## config.mk

```make
export PLATFORM = asap7
export DESIGN_NAME = rf_write_arbiter
export DESIGN_NICKNAME = d
export VERILOG_FILES = /design/src/rtl/rf_write_arbiter_pkg.sv /design/src/rtl/rf_write_arbiter_rr_arbiter.sv /design/src/rtl/rf_write_arbiter.sv
export SDC_FILE = /design/constraint.sdc
export NUM_CORES = 1
export LEC_CHECK = 0
export BUFFER_PORTS_ARGS = -buffer_cell BUFx4_ASAP7_75t_R
export CAP_MARGIN = 20
export CORE_MARGIN = 1.2
export CORE_UTILIZATION = 35
export CORNER = TC
export CTS_BUF_LIST = BUFx4_ASAP7_75t_R
export DETAILED_ROUTE_END_ITERATION = 7
export SYNTH_ARGS = -nofsm -noshare
export SYNTH_HDL_FRONTEND = slang
export SYNTH_SLANG_ARGS = --single-unit
```

## constraint.sdc

```tcl
# times in ps, capacitances in fF
create_clock -name clk -period 1100 [get_ports clk]
set_input_delay 220 -clock clk [delete_from_list [all_inputs] [get_ports clk]]
set_output_delay 220 -clock clk [all_outputs]
set_load 0.5 [all_outputs]
```

## src/rtl/rf_write_arbiter_pkg.sv

```systemverilog
// -----------------------------------------------------------------------------
// rf_wb_pkg
// Shared constants and types for the register-file writeback arbiter.
//   RF_ADDR_W / RF_DATA_W / RF_NREGS : register file geometry
//   RF_RIN_ADDR                      : register that the register file reloads
//                                      from R_in every cycle, so writeback
//                                      writes to it are dropped
//   wb_req_t                         : one writeback request {addr, data}
// -----------------------------------------------------------------------------
package rf_wb_pkg;

  localparam int RF_ADDR_W = 5;
  localparam int RF_DATA_W = 32;
  localparam int RF_NREGS  = 32;

  localparam logic [RF_ADDR_W-1:0] RF_RIN_ADDR = 5'd30;

  typedef struct packed {
    logic [RF_ADDR_W-1:0] addr;
    logic [RF_DATA_W-1:0] data;
  } wb_req_t;

endpackage

```

## src/rtl/rf_write_arbiter_rr_arbiter.sv

```systemverilog
// -----------------------------------------------------------------------------
// rr_arbiter
// Round-robin arbiter with a registered priority pointer. The grant is purely
// combinational from req, en and the pointer; the pointer moves to one past
// the granted requester after every grant and holds otherwise.
// Ports:
//   clk, rst  : clock, synchronous active-high reset (pointer -> 0)
//   en        : when low no grant is issued
//   req       : request vector
//   gnt       : one-hot grant
//   gnt_idx   : index of the granted requester (valid when gnt_vld)
//   gnt_vld   : a grant is issued this cycle
// -----------------------------------------------------------------------------
module rr_arbiter #(
  parameter  int N     = 3,
  localparam int IDX_W = $clog2(N)
) (
  input  logic             clk,
  input  logic             rst,
  input  logic             en,
  input  logic [N-1:0]     req,
  output logic [N-1:0]     gnt,
  output logic [IDX_W-1:0] gnt_idx,
  output logic             gnt_vld
);

  logic [IDX_W-1:0] r_ptr;
  logic [IDX_W:0]   w_pos;

  // Walk the requesters starting at the pointer, wrapping at N; the first
  // active request wins.
  always_comb begin
    gnt     = '0;
    gnt_idx = '0;
    gnt_vld = 1'b0;
    w_pos   = '0;
    for (int k = 0; k < N; k++) begin
      w_pos = {1'b0, r_ptr} + (IDX_W+1)'(k);
      if (w_pos >= (IDX_W+1)'(N)) begin
        w_pos = w_pos - (IDX_W+1)'(N);
      end
      if (en && !gnt_vld && req[w_pos[IDX_W-1:0]]) begin
        gnt_vld = 1'b1;
        gnt_idx = w_pos[IDX_W-1:0];
      end
    end
    if (gnt_vld) begin
      gnt[gnt_idx] = 1'b1;
    end
  end

  always_ff @(posedge clk) begin
    if (rst) begin
      r_ptr <= '0;
    end else if (gnt_vld) begin
      r_ptr <= (gnt_idx == IDX_W'(N-1)) ? '0 : gnt_idx + IDX_W'(1);
    end
  end

endmodule

```

## src/rtl/rf_write_arbiter.sv

```systemverilog
// -----------------------------------------------------------------------------
// rf_write_arbiter
// Shares the register file's single write port between N_REQ writeback
// sources. One request is granted per cycle (round robin), registered, and
// presented to the register file on the following cycle. Writes to the R_in
// register (30) complete the handshake but are never written.
// Optional feature macro: RF_WB_ARB_STATS_EN -- when defined, drop_cnt and
// conflict_cnt are saturating counters; otherwise both read as 0.
// Ports:
//   clk, rst      : clock, synchronous active-high reset
//   wb_hold       : suppresses all grants while high
//   req_valid     : per-requester write pending
//   req_addr      : packed 5-bit destination registers, slice i = [5i+4:5i]
//   req_data      : packed 32-bit data, slice i = [32i+31:32i]
//   req_ready     : one-hot grant (combinational)
//   reg_write     : register file write enable
//   write_reg     : register file write address
//   write_data    : register file write data
//   pending_mask  : one-hot of the register being written this cycle
//   drop_cnt      : writes discarded because they targeted register 30
//   conflict_cnt  : granted cycles with more than one valid request
// -----------------------------------------------------------------------------
module rf_write_arbiter
  import rf_wb_pkg::*;
#(
  parameter int N_REQ  = 3,
  parameter int STAT_W = 16
) (
  input  logic                 clk,
  input  logic                 rst,
  input  logic                 wb_hold,
  input  logic [N_REQ-1:0]     req_valid,
  input  logic [5*N_REQ-1:0]   req_addr,
  input  logic [32*N_REQ-1:0]  req_data,
  output logic [N_REQ-1:0]     req_ready,
  output logic                 reg_write,
  output logic [4:0]           write_reg,
  output logic [31:0]          write_data,
  output logic [31:0]          pending_mask,
  output logic [STAT_W-1:0]    drop_cnt,
  output logic [STAT_W-1:0]    conflict_cnt
);

  localparam int IDX_W = $clog2(N_REQ);

  wb_req_t          w_req [N_REQ];
  wb_req_t          w_gnt_req;
  logic [IDX_W-1:0] w_gnt_idx;
  logic             w_gnt_vld;
  logic             w_en;
  logic             w_is_rin;

  logic                 r_reg_write;
  logic [RF_ADDR_W-1:0] r_write_reg;
  logic [RF_DATA_W-1:0] r_write_data;

  generate
    for (genvar gi = 0; gi < N_REQ; gi++) begin : g_unpack
      assign w_req[gi] = {req_addr[gi*RF_ADDR_W +: RF_ADDR_W],
                          req_data[gi*RF_DATA_W +: RF_DATA_W]};
    end
  endgenerate

  // Gating on rst keeps req_ready low during reset so no requester believes
  // a transfer completed that the output register is about to clear.
  assign w_en = !wb_hold && !rst;

  rr_arbiter #(.N(N_REQ)) u_rr (
    .clk     (clk),
    .rst     (rst),
    .en      (w_en),
    .req     (req_valid),
    .gnt     (req_ready),
    .gnt_idx (w_gnt_idx),
    .gnt_vld (w_gnt_vld)
  );

  assign w_gnt_req = w_req[w_gnt_idx];
  assign w_is_rin  = (w_gnt_req.addr == RF_RIN_ADDR);

  // Dropped R30 writes leave write_reg/write_data untouched; only reg_write
  // matters for them.
  always_ff @(posedge clk) begin
    if (rst) begin
      r_reg_write  <= 1'b0;
      r_write_reg  <= '0;
      r_write_data <= '0;
    end else if (w_gnt_vld && !w_is_rin) begin
      r_reg_write  <= 1'b1;
      r_write_reg  <= w_gnt_req.addr;
      r_write_data <= w_gnt_req.data;
    end else begin
      r_reg_write  <= 1'b0;
    end
  end

  // A reset arriving while a write sits in the output register must stop it
  // from committing at the reset edge, hence the combinational gate.
  assign reg_write    = r_reg_write & ~rst;
  assign write_reg    = r_write_reg;
  assign write_data   = r_write_data;
  assign pending_mask = reg_write ? (32'd1 << r_write_reg) : 32'd0;

`ifdef RF_WB_ARB_STATS_EN
  logic              w_multi;
  logic [STAT_W-1:0] r_drop_cnt;
  logic [STAT_W-1:0] r_conflict_cnt;

  // More than one bit set <=> clearing the lowest set bit leaves something.
  assign w_multi = |(req_valid & (req_valid - N_REQ'(1)));

  always_ff @(posedge clk) begin
    if (rst) begin
      r_drop_cnt     <= '0;
      r_conflict_cnt <= '0;
    end else begin
      if (w_gnt_vld && w_is_rin && !(&r_drop_cnt)) begin
        r_drop_cnt <= r_drop_cnt + STAT_W'(1);
      end
      if (w_gnt_vld && w_multi && !(&r_conflict_cnt)) begin
        r_conflict_cnt <= r_conflict_cnt + STAT_W'(1);
      end
    end
  end

  assign drop_cnt     = r_drop_cnt;
  assign conflict_cnt = r_conflict_cnt;
`else
  assign drop_cnt     = '0;
  assign conflict_cnt = '0;
`endif

endmodule

```

Word-level counts from Yosys, hierarchy flattened
Cells that the tools add are included.

Bits in registers: 40. Latch bits: 0. RAM bits: 0. Bits in read-only memories: 0. Bits of input ports: 117. Output and inout port bits: 105. Memories kept: 0.

Add/subtract/negate cells: 6. Multiply operators: 0. Div/mod/pow operators: 0. Magnitude comparators: 9. Equality and inequality tests: 2. Shifts and indexed selects: 1. Mux-type cells: 24. Bitwise operators: 3. Reduce and logical (&&, ||, !) cells: 13.

Operator list (number): 37-bit binary-select mux with 2-bit select (1); 37-bit 2-to-1 mux (2); 32-bit 2-to-1 mux (1); 1-bit by 5-bit << shifter with 32-bit output (first input constant) (1); 2-bit 2-to-1 mux (7); 2-bit by 3-bit less-than comparator with 1-bit output (second input constant) (4); 1-bit logical AND (8); 1-bit 2-to-1 mux (8); 1-bit binary-select mux with 2-bit select (3); 3-bit by 2-bit greater-or-equal comparator with 1-bit output (second input constant) (2); 2-bit subtractor (second input constant) (3); 5-bit == test (second input constant) (1); 1-bit zero test (5); 2-bit by 1-bit adder with 3-bit output (second input constant) (1); 2-bit by 2-bit adder with 3-bit output (second input constant) (1); 3-bit greater-or-equal comparator (second input constant) (1); 3-bit 2-to-1 mux (1); 2-bit inverter with 3-bit output (1); 2-bit by 1-bit adder with 2-bit output (second input constant) (1); 1-bit demux with 2-bit select (1); 2-bit == test (second input constant) (1); 2-bit by 1-bit greater-or-equal comparator with 1-bit output (second input constant) (1); 2-bit greater-or-equal comparator (second input constant) (1); 1-bit AND (1); 1-bit inverter (1).

Logic depth before layout (Yosys ltp)
Gate-level depths: netlist of run 1.

Word-level depth: 22. Depth in mapped cells: 11. Depth with buffers taken out: 8.

Cells and area by module
From an unflattened synthesis of run 1, not the netlist that was laid out.

Cells, all modules: 393. Area, all modules: 50.286 um^2.

Modules (own cells, without submodules): rf_write_arbiter (times used 1, cells each 368, area each 47.400 um^2); rr_arbiter (times used 1, cells each 25, area each 2.887 um^2).

Worst setup path after synthesis of run 1
Ideal clock, no wire load.

Kind: input-to-output. From: input port rst. To: output port req_ready[0]. Data arrival time: 405.8 ps. Required time: 880.0 ps. Slack: 474.2 ps. Stages on the path: 7. Buffers on the path: 3. Path through: BUFx6f NOR2x2 OA211x2 OAI21x1 BUFx6f BUFx2 AND3x1.

Cells in the longest elaborated chain, start to end: 17.

RTL lines: start: declaration (line rf_write_arbiter.sv:30) `input logic rst,`; 1-bit zero test * (line rf_write_arbiter.sv:66) `assign w_en = !wb_hold && !rst;`; 1-bit logical AND * (line rf_write_arbiter.sv:66); 1-bit logical AND (line rf_write_arbiter_rr_arbiter.sv:42) `if (en && !gnt_vld && req[w_pos[IDX_W-1:0]]) begin`; 1-bit 2-to-1 mux (line rf_write_arbiter_rr_arbiter.sv:42); 1-bit zero test (line rf_write_arbiter_rr_arbiter.sv:42); 1-bit logical AND (2 in a row) (line rf_write_arbiter_rr_arbiter.sv:42); 1-bit 2-to-1 mux (line rf_write_arbiter_rr_arbiter.sv:42); 1-bit zero test (line rf_write_arbiter_rr_arbiter.sv:42); 1-bit logical AND (2 in a row) (line rf_write_arbiter_rr_arbiter.sv:42); 2-bit 2-to-1 mux (line rf_write_arbiter_rr_arbiter.sv:42); 2-bit by 3-bit less-than comparator with 1-bit output (implied by the code) / 2-bit by 1-bit greater-or-equal comparator with 1-bit output (equally long branches) (line rf_write_arbiter_rr_arbiter.sv:48) `gnt[gnt_idx] = 1'b1;`; 1-bit logical AND (implied by the code) (line rf_write_arbiter_rr_arbiter.sv:48); 1-bit 2-to-1 mux (implied by the code) (line rf_write_arbiter_rr_arbiter.sv:48); 1-bit demux with 2-bit select (line rf_write_arbiter_rr_arbiter.sv:48); 3-bit 2-to-1 mux * (line rf_write_arbiter_rr_arbiter.sv:47) `if (gnt_vld) begin`; end: declaration (line rf_write_arbiter.sv:35) `output logic [N_REQ-1:0] req_ready,`.

Every way passes the cells marked *; elsewhere a longest branch is shown, timed or not.

Final worst setup path of run 1
From: input port rst. To: output port req_ready[2].

The elaborated chain is that of the path after synthesis.

==> reports/qor.yml, run 1 <==
max_slew_margin_pct: 20.18
postCtsHoldBufs: 0
startpoint_type: "input port"
holdCritPathClass: "reg -> reg"
tns_ps: 0
synth-seq-cells: 40
end_kind: "primary output"
yosysWarnings: 1
grtUsageTotal_pct: 8.681
skew_ps: 4.096
vias: 5016
root_buffer: "BUFx4"
path_delay_family: "buffers and inverters"
grt_max_degree: 42
fmax_mhz: 1249
dp_hpwl_um: 1202
die_height_um: 14.64
firstDrtPassIters: 4
synth_top_cell_by_area: "DFFHQNx1"
hold_viol: 0
rows: 44
yosysSeqAreaShare_pct: 22.26
cts_buffers: 5
dieArea_um2: 214.2
clk-insertion-delay-late_ps: 57
h-tree-depth: 2
critPathKind: "in -> out"
largest_reg_flops: 32
place_inst: 733
gp_congestion: 0.5608
cp_slowest_cell: "INVx2"
synthArstFlopShare_pct: 0
cp_max_fo: 41
path_buf_inv: 4
final_antenna_net_count: 0
setup_viol_count_final: 0
syn_avg_cell_area_um2: 0.1065
instances_no_fill: 741
drive_gt1_share_pct: 46.55
tritoncts: "built"
drv_slew: 0
coreArea_um2: 144.3
yosys.cell_count.top_type: "AND2x2"
cap_viol_max_count: 0
synth_top_area_share_pct: 22.26
synthCells: 492
ir_drop_mv: 0.5484
synth_cell_types: 29
area_growth_pct: 36.06
diodes: 0
synth_ff_type: "DFFHQNx1"
overflow: 0
drt_wl_total_um: 1592
p_per_area_nw_per_um2: 1720
worst_slew_pin_slew_ps: 255.4
leakage_nw: 71.31
min_period_ps: 800.8
portBuffers: 189
die_w_um: 14.64
clkSinkCount: 40
pin_count: 222
drc: 0
rsz0062_at_grt: "no"
cts_post_setup_buffers_inserted: 0
via_per_inst: 6.769
ctsResizeCount: 0
hold_slack_ps: 64.28
crit_chain: "BUFx4, NOR2x2, NAND2x1, AO21x1, BUFx3, INVx2, BUFx4"
fin_crit_sh_pct: 72.80
syn_area_um2: 52.40
routedWlPerCell_um: 2.148
grt_pass1_vias: 4805
drt_iter0_drc: 103
nets: 769
outcome: "finished clean"
slowest_delay_ps: 84
initial_core_util_pct: 36.30
clk_pin_slew_worst_paths_ps: 24
synth_common_cells: "AND2x2, AO21x1, BUFx2"
crit_arrival_ps: 581
grt_pass1_wl_um: 2395
cp.required_ps: 880
netlist_top_cells_area: "DFFHQNx1, AND2x2, AO21x1"
ctsLongestPathBuffers: 2
crit_top_cell: "BUFx4"
## through the flow
| stage | cell area (um^2) | power, W | util, % | worst slack (ps) |
|---|---|---|---|---|
| final | 71.30 | 0.0001226 | 49.39 | 299.2 |
| after global routing | 71.30 | 0.0001271 | 49.39 | 283.2 |
| after CTS | 71.30 | 0.0001232 | 49.39 | 306.1 |
| after detailed placement | 70.48 | 0.00009757 | 48.83 | 306.4 |
| after global placement | 70.48 | 0.00009736 | 48.83 | 309.2 |
| after floorplan | 53.76 | 0.00007985 | - | 474.2 |
## final cells by class
| class | instances | area [um^2] |
|---|---|---|
| Clock buffer | 7 | 0.7144 |
| Inverter | 45 | 1.983 |
| Fill cell | 807 | 73.05 |
| Clock inverter | 1 | 0.1021 |
| Tie cell | 32 | 1.400 |
| Sequential cell | 40 | 11.66 |
| Multi-Input combinational cell | 335 | 33.23 |
| Tap cell | 88 | 2.566 |
| Timing Repair Buffer | 193 | 19.64 |
## cells by family (layout without fill, tap and decap cells)
group           after synthesis  in the layout  synth area share (%)
other cells                   1             32               0.08347
compound gates              132            132                 28.10
flops                        40             40                 22.26
simple gates                203            203                 35.31
buf+inv                     116            246                 14.25
## final timing paths
kind | startpoint | endpoint | slack, ps | depth (start not counted)
max | rst | req_ready[2] | 299 | 7
min | write_reg[4] | write_reg[4] | 64 | 1
min reg2reg | write_reg[4] | write_reg[4] | 64 | 1
max reg2reg | u_rr.r_ptr[1] | write_data[20] | 563 | 9
## cells in the final DEF, fill, tap and decap left out, types with 4 or more instances in the layout
master	netlist	routed
BUFx3	6	4
AND2x2	75	75
BUFx4	0	196
AND4x1	39	39
OA211x2	7	7
OA21x2	9	9
AND3x1	18	18
TIELOx1	1	32
DFFHQNx1	40	40
AO21x1	71	71
INVx1	44	44
NOR2x1	47	47
OR2x2	7	7
AO221x1	34	34
OR3x1	5	5
NAND2x1	6	6
## power breakdown
| group | switching [W] | internal (W) | total, W |
|---|---|---|---|
| clock | 0.0000149 | 0.0000120 | 0.0000269 |
| sequential | 0.00000350 | 0.0000480 | 0.0000515 |
| combinational | 0.0000182 | 0.0000259 | 0.0000442 |
## metal layers
layer / up-vias / wire [um] / global-route usage, %
M1: 1975 / - / -
M6: 2 / 0 / 0
M2: 2555 / 615 / 19.38
M4: 132 / 160 / 3.170
M5: 2 / 115 / 3.153
M7: - / 0 / 0
M3: 350 / 700 / 16.65
## worst register-to-register path: stages, from the launching register on
cell and delay [ps]:
DFFHQNx1 66, INVx1 22, OR3x1 32, AO21x1 21, BUFx3 43, INVx2 102, AO221x1 61, AO221x1 44
OA31x2 77, AO221x1 56
Note: power is estimated with default switching activity, not from simulation.
==> inputs of run 2 (changes only) <==
--- a/config.mk
+++ b/config.mk
@@ -12,6 +12,7 @@
 export CORNER = TC
 export CTS_BUF_LIST = BUFx4_ASAP7_75t_R
 export DETAILED_ROUTE_END_ITERATION = 7
+export PLACE_DENSITY = 0.67
 export SYNTH_ARGS = -nofsm -noshare
 export SYNTH_HDL_FRONTEND = slang
 export SYNTH_SLANG_ARGS = --single-unit
==> constraint.sdc (replaced) <==
# times in ps, capacitances in fF
create_clock -name clk -period 650 [get_ports clk]
set_input_delay 130 -clock clk [delete_from_list [all_inputs] [get_ports clk]]
set_output_delay 130 -clock clk [all_outputs]
set_load 0.5 [all_outputs]
==> run 2 against run 1 <==
Net effect: final area rose by 0.10%; first-iteration DRC count fell by 15%; cell count rose by 0.27%; clock skew fell by 1.3 ps; utilization rose by 0.050 points; global-route usage up 0.20 points; largest power group unchanged; critical path depth is 1 lower; combinational power grew 70%; sequential power increased by 70%.
==> reports/qor.yml, run 2 (same netlist as run 1, synthesis figures left out) <==
outcome: "finished clean"  # unchanged
cp.required_ps: 520  # was 880 ps
ctsResizeCount: 0  # unchanged
tritoncts: "built"  # unchanged
clkSinkCount: 40  # unchanged
pin_count: 222  # unchanged
skew_ps: 2.814  # was 4.096 ps
cts_buffers: 5  # unchanged
grtUsageTotal_pct: 8.883  # was 8.681%
crit_chain: "BUFx4, NOR2x2, OA211x2, OAI21x1, INVx1, BUFx4"  # was BUFx4, NOR2x2, NAND2x1, AO21x1, BUFx3, INVx2, BUFx4
holdCritPathClass: "reg -> reg"  # unchanged
root_buffer: "BUFx4"  # unchanged
die_height_um: 14.64  # unchanged
p_per_area_nw_per_um2: 2814  # was 1720 nW/um^2
rows: 44  # unchanged
drc: 0  # unchanged
nets: 772  # was 769
drive_gt1_share_pct: 46.72  # was 46.55%
grt_pass1_wl_um: 2448  # was 2395 um
drv_slew: 0  # unchanged
min_period_ps: 558.3
n_fill_cell: 795  # was 807
routedWlPerCell_um: 2.201  # was 2.148 um
coreArea_um2: 144.3  # unchanged
drt_wl_total_um: 1635  # was 1592 um
largest_reg_flops: 32  # unchanged
leakage_nw: 71.45  # was 71.31 nW
place_ws_ps: 57.55  # was 306.4 ps
dp_hpwl_um: 1253  # was 1202 um
rsz0062_at_grt: "no"  # unchanged
utilization_pct: 49.44  # was 49.39%
fin_crit_sh_pct: 85.89
p_total_w: 0.0002009  # was 0.0001226 W
drt_iter0_drc: 88  # was 103
ctsLongestPathBuffers: 2  # unchanged
crit_arrival_ps: 428  # was 581 ps
path_buf_inv: 3  # was 4
hold_slack_ps: 65.64  # was 64.28 ps
layout_commonest_cell: "BUFx4"  # unchanged
dr_wl_m3_um: 711  # was 700 um
end_kind: "primary output"  # unchanged
grt-busiest-layer: "M2"  # unchanged
wl_m4_um: 203  # was 160 um
ir_drop_mv: 0.8560  # was 0.5484 mV
vias: 5106  # was 5016
area_growth_pct: 36.20  # was 36.06%
grt_use_m2_pct: 19.27  # was 19.38%
gp_congestion: 0.5890  # was 0.5608
path_delay_family: "buffers and inverters"  # unchanged
cp_slowest_cell: "INVx1"  # was INVx2
cap_viol_max_count: 0  # unchanged
hold_viol: 0  # unchanged
h-tree-depth: 2  # unchanged
layout_common_cells: "BUFx4, AND2x2, AO21x1, NOR2x1, INVx1"  # unchanged
cts_post_setup_buffers_inserted: 0  # unchanged
rrSetupSlack_ps: 120  # was 563 ps
startpoint_type: "input port"  # unchanged
critPathKind: "in -> out"  # unchanged
wl_m2_um: 590  # was 615 um
max_slew_margin_pct: 19.81  # was 20.18%
firstDrtPassIters: 4  # unchanged
crit_top_cell: "BUFx4"  # unchanged
cp_max_fo: 21  # was 41
tns_ps: 0  # unchanged
diodes: 0  # unchanged
grt_pass1_vias: 4790  # was 4805
slowest_delay_ps: 98  # was 84 ps
setup_viol_count_final: 0  # unchanged
overflow: 0  # unchanged
fmax_mhz: 1791
finalWorstSetupSlack_ps: 91.73  # was 299.2 ps
portBuffers: 189  # unchanged
initial_core_util_pct: 36.30  # unchanged
worst_slew_pin_slew_ps: 256.6  # was 255.4 ps
grt_max_degree: 41  # was 42
die_w_um: 14.64  # unchanged
postCtsHoldBufs: 0  # unchanged
final_antenna_net_count: 0  # unchanged
clk-insertion-delay-late_ps: 56  # was 57 ps
via_per_inst: 6.872  # was 6.769
grt.m3_usage_pct: 16.77  # was 16.65%
grtUsagem4_pct: 3.522  # was 3.170%
dieArea_um2: 214.2  # unchanged
clk_pin_slew_worst_paths_ps: 23  # was 24 ps
==> run 2: layout make-up <==
type	instances	area, um^2	share of cell area, %
clock inverters	2	0.1166	0.1634
well taps	88	2.566	3.596
flip-flops and latches	40	11.66	16.34
clock buffers	5	0.5103	0.7150
repair buffers	196	19.90	27.89
multi-input cells	335	33.23	46.56
tie cells	32	1.400	1.961
inverters	45	1.983	2.778
==> run 2: final timing paths <==
path                 start              to  cells after the start
max                    rst    req_ready[1]                      6
min           write_reg[4]    write_reg[4]                      1
max reg2reg  u_rr.r_ptr[1]  write_data[29]                      8
min reg2reg   write_reg[4]    write_reg[4]                      1
==> run 2: where the power goes <==
group	internal (W)	switching, W
logic	0.0000442	0.0000310
registers	0.0000813	0.00000604
clock network	0.0000148	0.0000234
==> run 2: stage by stage <==
stage,instance area [um^2],cells
3_5_place_dp,70.74,736
6_report,71.37,743
3_3_place_gp,70.74,736
5_1_grt,71.37,743
2_1_floorplan,53.76,523
4_1_cts,71.37,743
==> run 2: layer usage <==
| layer | up-vias | share of wire [%] |
|---|---|---|
| M1 | 1980 | - |
| M2 | 2608 | 36 |
| M4 | 123 | 12 |
| M3 | 395 | 43 |
| M7 | - | 0 |
| M5 | 0 | 7.9 |
| M6 | 0 | 0 |
==> inputs of run 3 (changes only) <==
--- a/config.mk
+++ b/config.mk
@@ -7,6 +7,7 @@
 export LEC_CHECK = 0
 export BUFFER_PORTS_ARGS = -buffer_cell BUFx4_ASAP7_75t_R
 export CAP_MARGIN = 20
+export CORE_ASPECT_RATIO = 1.75
 export CORE_MARGIN = 1.2
 export CORE_UTILIZATION = 35
 export CORNER = TC
@@ -16,3 +17,4 @@
 export SYNTH_ARGS = -nofsm -noshare
 export SYNTH_HDL_FRONTEND = slang
 export SYNTH_SLANG_ARGS = --single-unit
+export TNS_END_PERCENT = 50
==> run 3 against run 2 <==
Net effect: via count decreased by 0.63%; utilization about the same; count of clock-buffer cells in the layout unchanged; critical path depth unchanged; clock skew increased by 0.18 ps; critical path type unchanged; global-route usage decreased by 0.13 points; clock power increased by 4%; register-to-register slack improved by 26 ps; routed wire length unchanged; cell count increased by 4.0%.
==> reports/qor.yml, run 3 (same netlist as run 1, synthesis figures left out) <==
diodes: 0  # unchanged
grt_pass1_vias: 4994  # was 4790
fin_crit_sh_pct: 83.29  # was 85.89%
path_delay_family: "buffers and inverters"  # unchanged
ir_drop_mv: 0.8780  # was 0.8560 mV
pin_count: 222  # unchanged
crit_chain: "BUFx4, NOR2x2, OA211x2, OAI21x1, INVx1, BUFx4"  # unchanged
crit_top_cell: "BUFx4"  # unchanged
rows: 59  # was 44
gp_congestion: 0.5624  # was 0.5890
pwr-share-seq_pct: 43.1  # was 43.5%
setup_viol_count_final: 0  # unchanged
utilization_pct: 49.40  # was 49.44%
skew_ps: 2.993  # was 2.814 ps
startpoint_type: "input port"  # unchanged
max_slew_margin_pct: 20.03  # was 19.81%
ctsLongestPathBuffers: 2  # unchanged
routedWlPerCell_um: 2.115  # was 2.201 um
p_sw_w: 0.00006196  # was 0.00006049 W
overflow: 0  # unchanged
dieArea_um2: 216.5  # was 214.2 um^2
portBuffers: 189  # unchanged
tritoncts: "built"  # unchanged
instances_no_fill: 773  # was 743
cts_post_setup_buffers_inserted: 0  # unchanged
intPower_w: 0.0001403  # unchanged
path_buf_inv: 3  # unchanged
drive_gt1_share_pct: 46.72  # unchanged
end_kind: "primary output"  # unchanged
combPwrFrac_pct: 37.3  # was 37.5%
vias: 5074  # was 5106
fmax_mhz: 1847  # was 1791 MHz
final_antenna_net_count: 0  # unchanged
worst_slew_pin_slew_ps: 255.9  # was 256.6 ps
grtUsageTotal_pct: 8.755  # was 8.883%
firstDrtPassIters: 5  # was 4
clk-insertion-delay-late_ps: 57  # was 56 ps
rsz0062_at_grt: "no"  # unchanged
place_inst: 766  # was 736
die_w_um: 11.65  # was 14.64 um
postCtsHoldBufs: 0  # unchanged
dp_hpwl_um: 1319  # was 1253 um
final_area_um2: 72.24  # was 71.37 um^2
cap_viol_max_count: 0  # unchanged
layout_common_cells: "BUFx4, AND2x2, AO21x1, NOR2x1, INVx1"  # unchanged
root_buffer: "BUFx4"  # unchanged
drc: 0  # unchanged
power_frac_clock_pct: 19.6  # was 19.0%
placed_area_um2: 71.62  # was 70.74 um^2
nets: 772  # unchanged
h-tree-depth: 2  # unchanged
drv_slew: 0  # unchanged
slowest_delay_ps: 92  # was 98 ps
switching_share_pct: 30.62  # was 30.11%
clkSinkCount: 40  # unchanged
cp_slowest_cell: "INVx1"  # unchanged
hold_slack_ps: 66.62  # was 65.64 ps
cp_max_fo: 21  # unchanged
initial_core_util_pct: 35.83  # was 36.30%
area_growth_pct: 37.87  # was 36.20%
critPathKind: "in -> out"  # unchanged
drt_wl_total_um: 1635  # unchanged
cp.required_ps: 520  # about the same
via_per_inst: 6.564  # was 6.872
n_fill_cell: 808  # was 795
cts_buffers: 5  # unchanged
hold_viol: 0  # unchanged
drt_iter0_drc: 114  # was 88
clk_pin_slew_worst_paths_ps: 24  # was 23 ps
tns_ps: 0  # unchanged
grt_max_degree: 41  # unchanged
grt_pass1_wl_um: 2444  # was 2448 um
crit_arrival_ps: 411  # was 428 ps
ctsResizeCount: 0  # unchanged
largest_reg_flops: 32  # unchanged
coreArea_um2: 146.2  # was 144.3 um^2
leakage_nw: 71.45  # unchanged
outcome: "finished clean"  # unchanged
layout_commonest_cell: "BUFx4"  # unchanged
p_per_area_nw_per_um2: 2801  # was 2814 nW/um^2
min_period_ps: 541.4  # was 558.3 ps
holdCritPathClass: "reg -> reg"  # unchanged
die_height_um: 18.59  # was 14.64 um
run 3: cell counts in the layout (fill, tap and decap cells not counted):
Identical to the previous run, type by type.
run 3: path summary, 6_finish.rpt:
check                              startpoint        endpoint  slack, ps  depth (start not counted)
worst max-delay path                      rst    req_ready[1]        109                          6
worst min-delay path             write_reg[4]    write_reg[4]         67                          1
worst max register to register  u_rr.r_ptr[1]  write_data[25]        147                          8
worst min register to register   write_reg[4]    write_reg[4]         67                          1
run 3: layout make-up:
class | instances | area (um^2) | area share [%]
clock buffers | 5 | 0.5103 | 0.7064
repair buffers | 196 | 19.90 | 27.55
multi-input cells | 335 | 33.23 | 45.99
clock inverters | 2 | 0.1166 | 0.1615
well taps | 118 | 3.441 | 4.763
tie cells | 32 | 1.400 | 1.937
flip-flops and latches | 40 | 11.66 | 16.15
inverters | 45 | 1.983 | 2.745
run 3: routing by layer:
metal  routed length (um)  up-vias  global-route usage [%]
M4                    183      132                   3.265
M5                    154        0                   5.044
M1                      -     1980                       -
M6                      0        0                       0
M2                    500     2571                   16.09
M7                      0        -                       0
M3                    797      391                   18.29
run 3: per-stage QoR:
step / power (W) / worst slack, ps
after global placement: 0.0001654 / 83.97
after detailed placement: 0.0001659 / 73.69
after CTS: 0.0002024 / 105.9
after floorplan: 0.0001351 / 204.2
final: 0.0002023 / 108.6
after global routing: 0.0002085 / 91.05
run 3: power by group through the flow:
| stage | combinational [W] | clock, W | sequential (W) |
|---|---|---|---|
| global placement | 0.0000751 | 0 | 0.0000902 |
| detailed placement | 0.0000757 | 0 | 0.0000902 |
| floorplan | 0.0000468 | 0 | 0.0000883 |
| global route | 0.0000793 | 0.0000415 | 0.0000877 |
| CTS | 0.0000758 | 0.0000393 | 0.0000873 |
| finish | 0.0000754 | 0.0000397 | 0.0000872 |
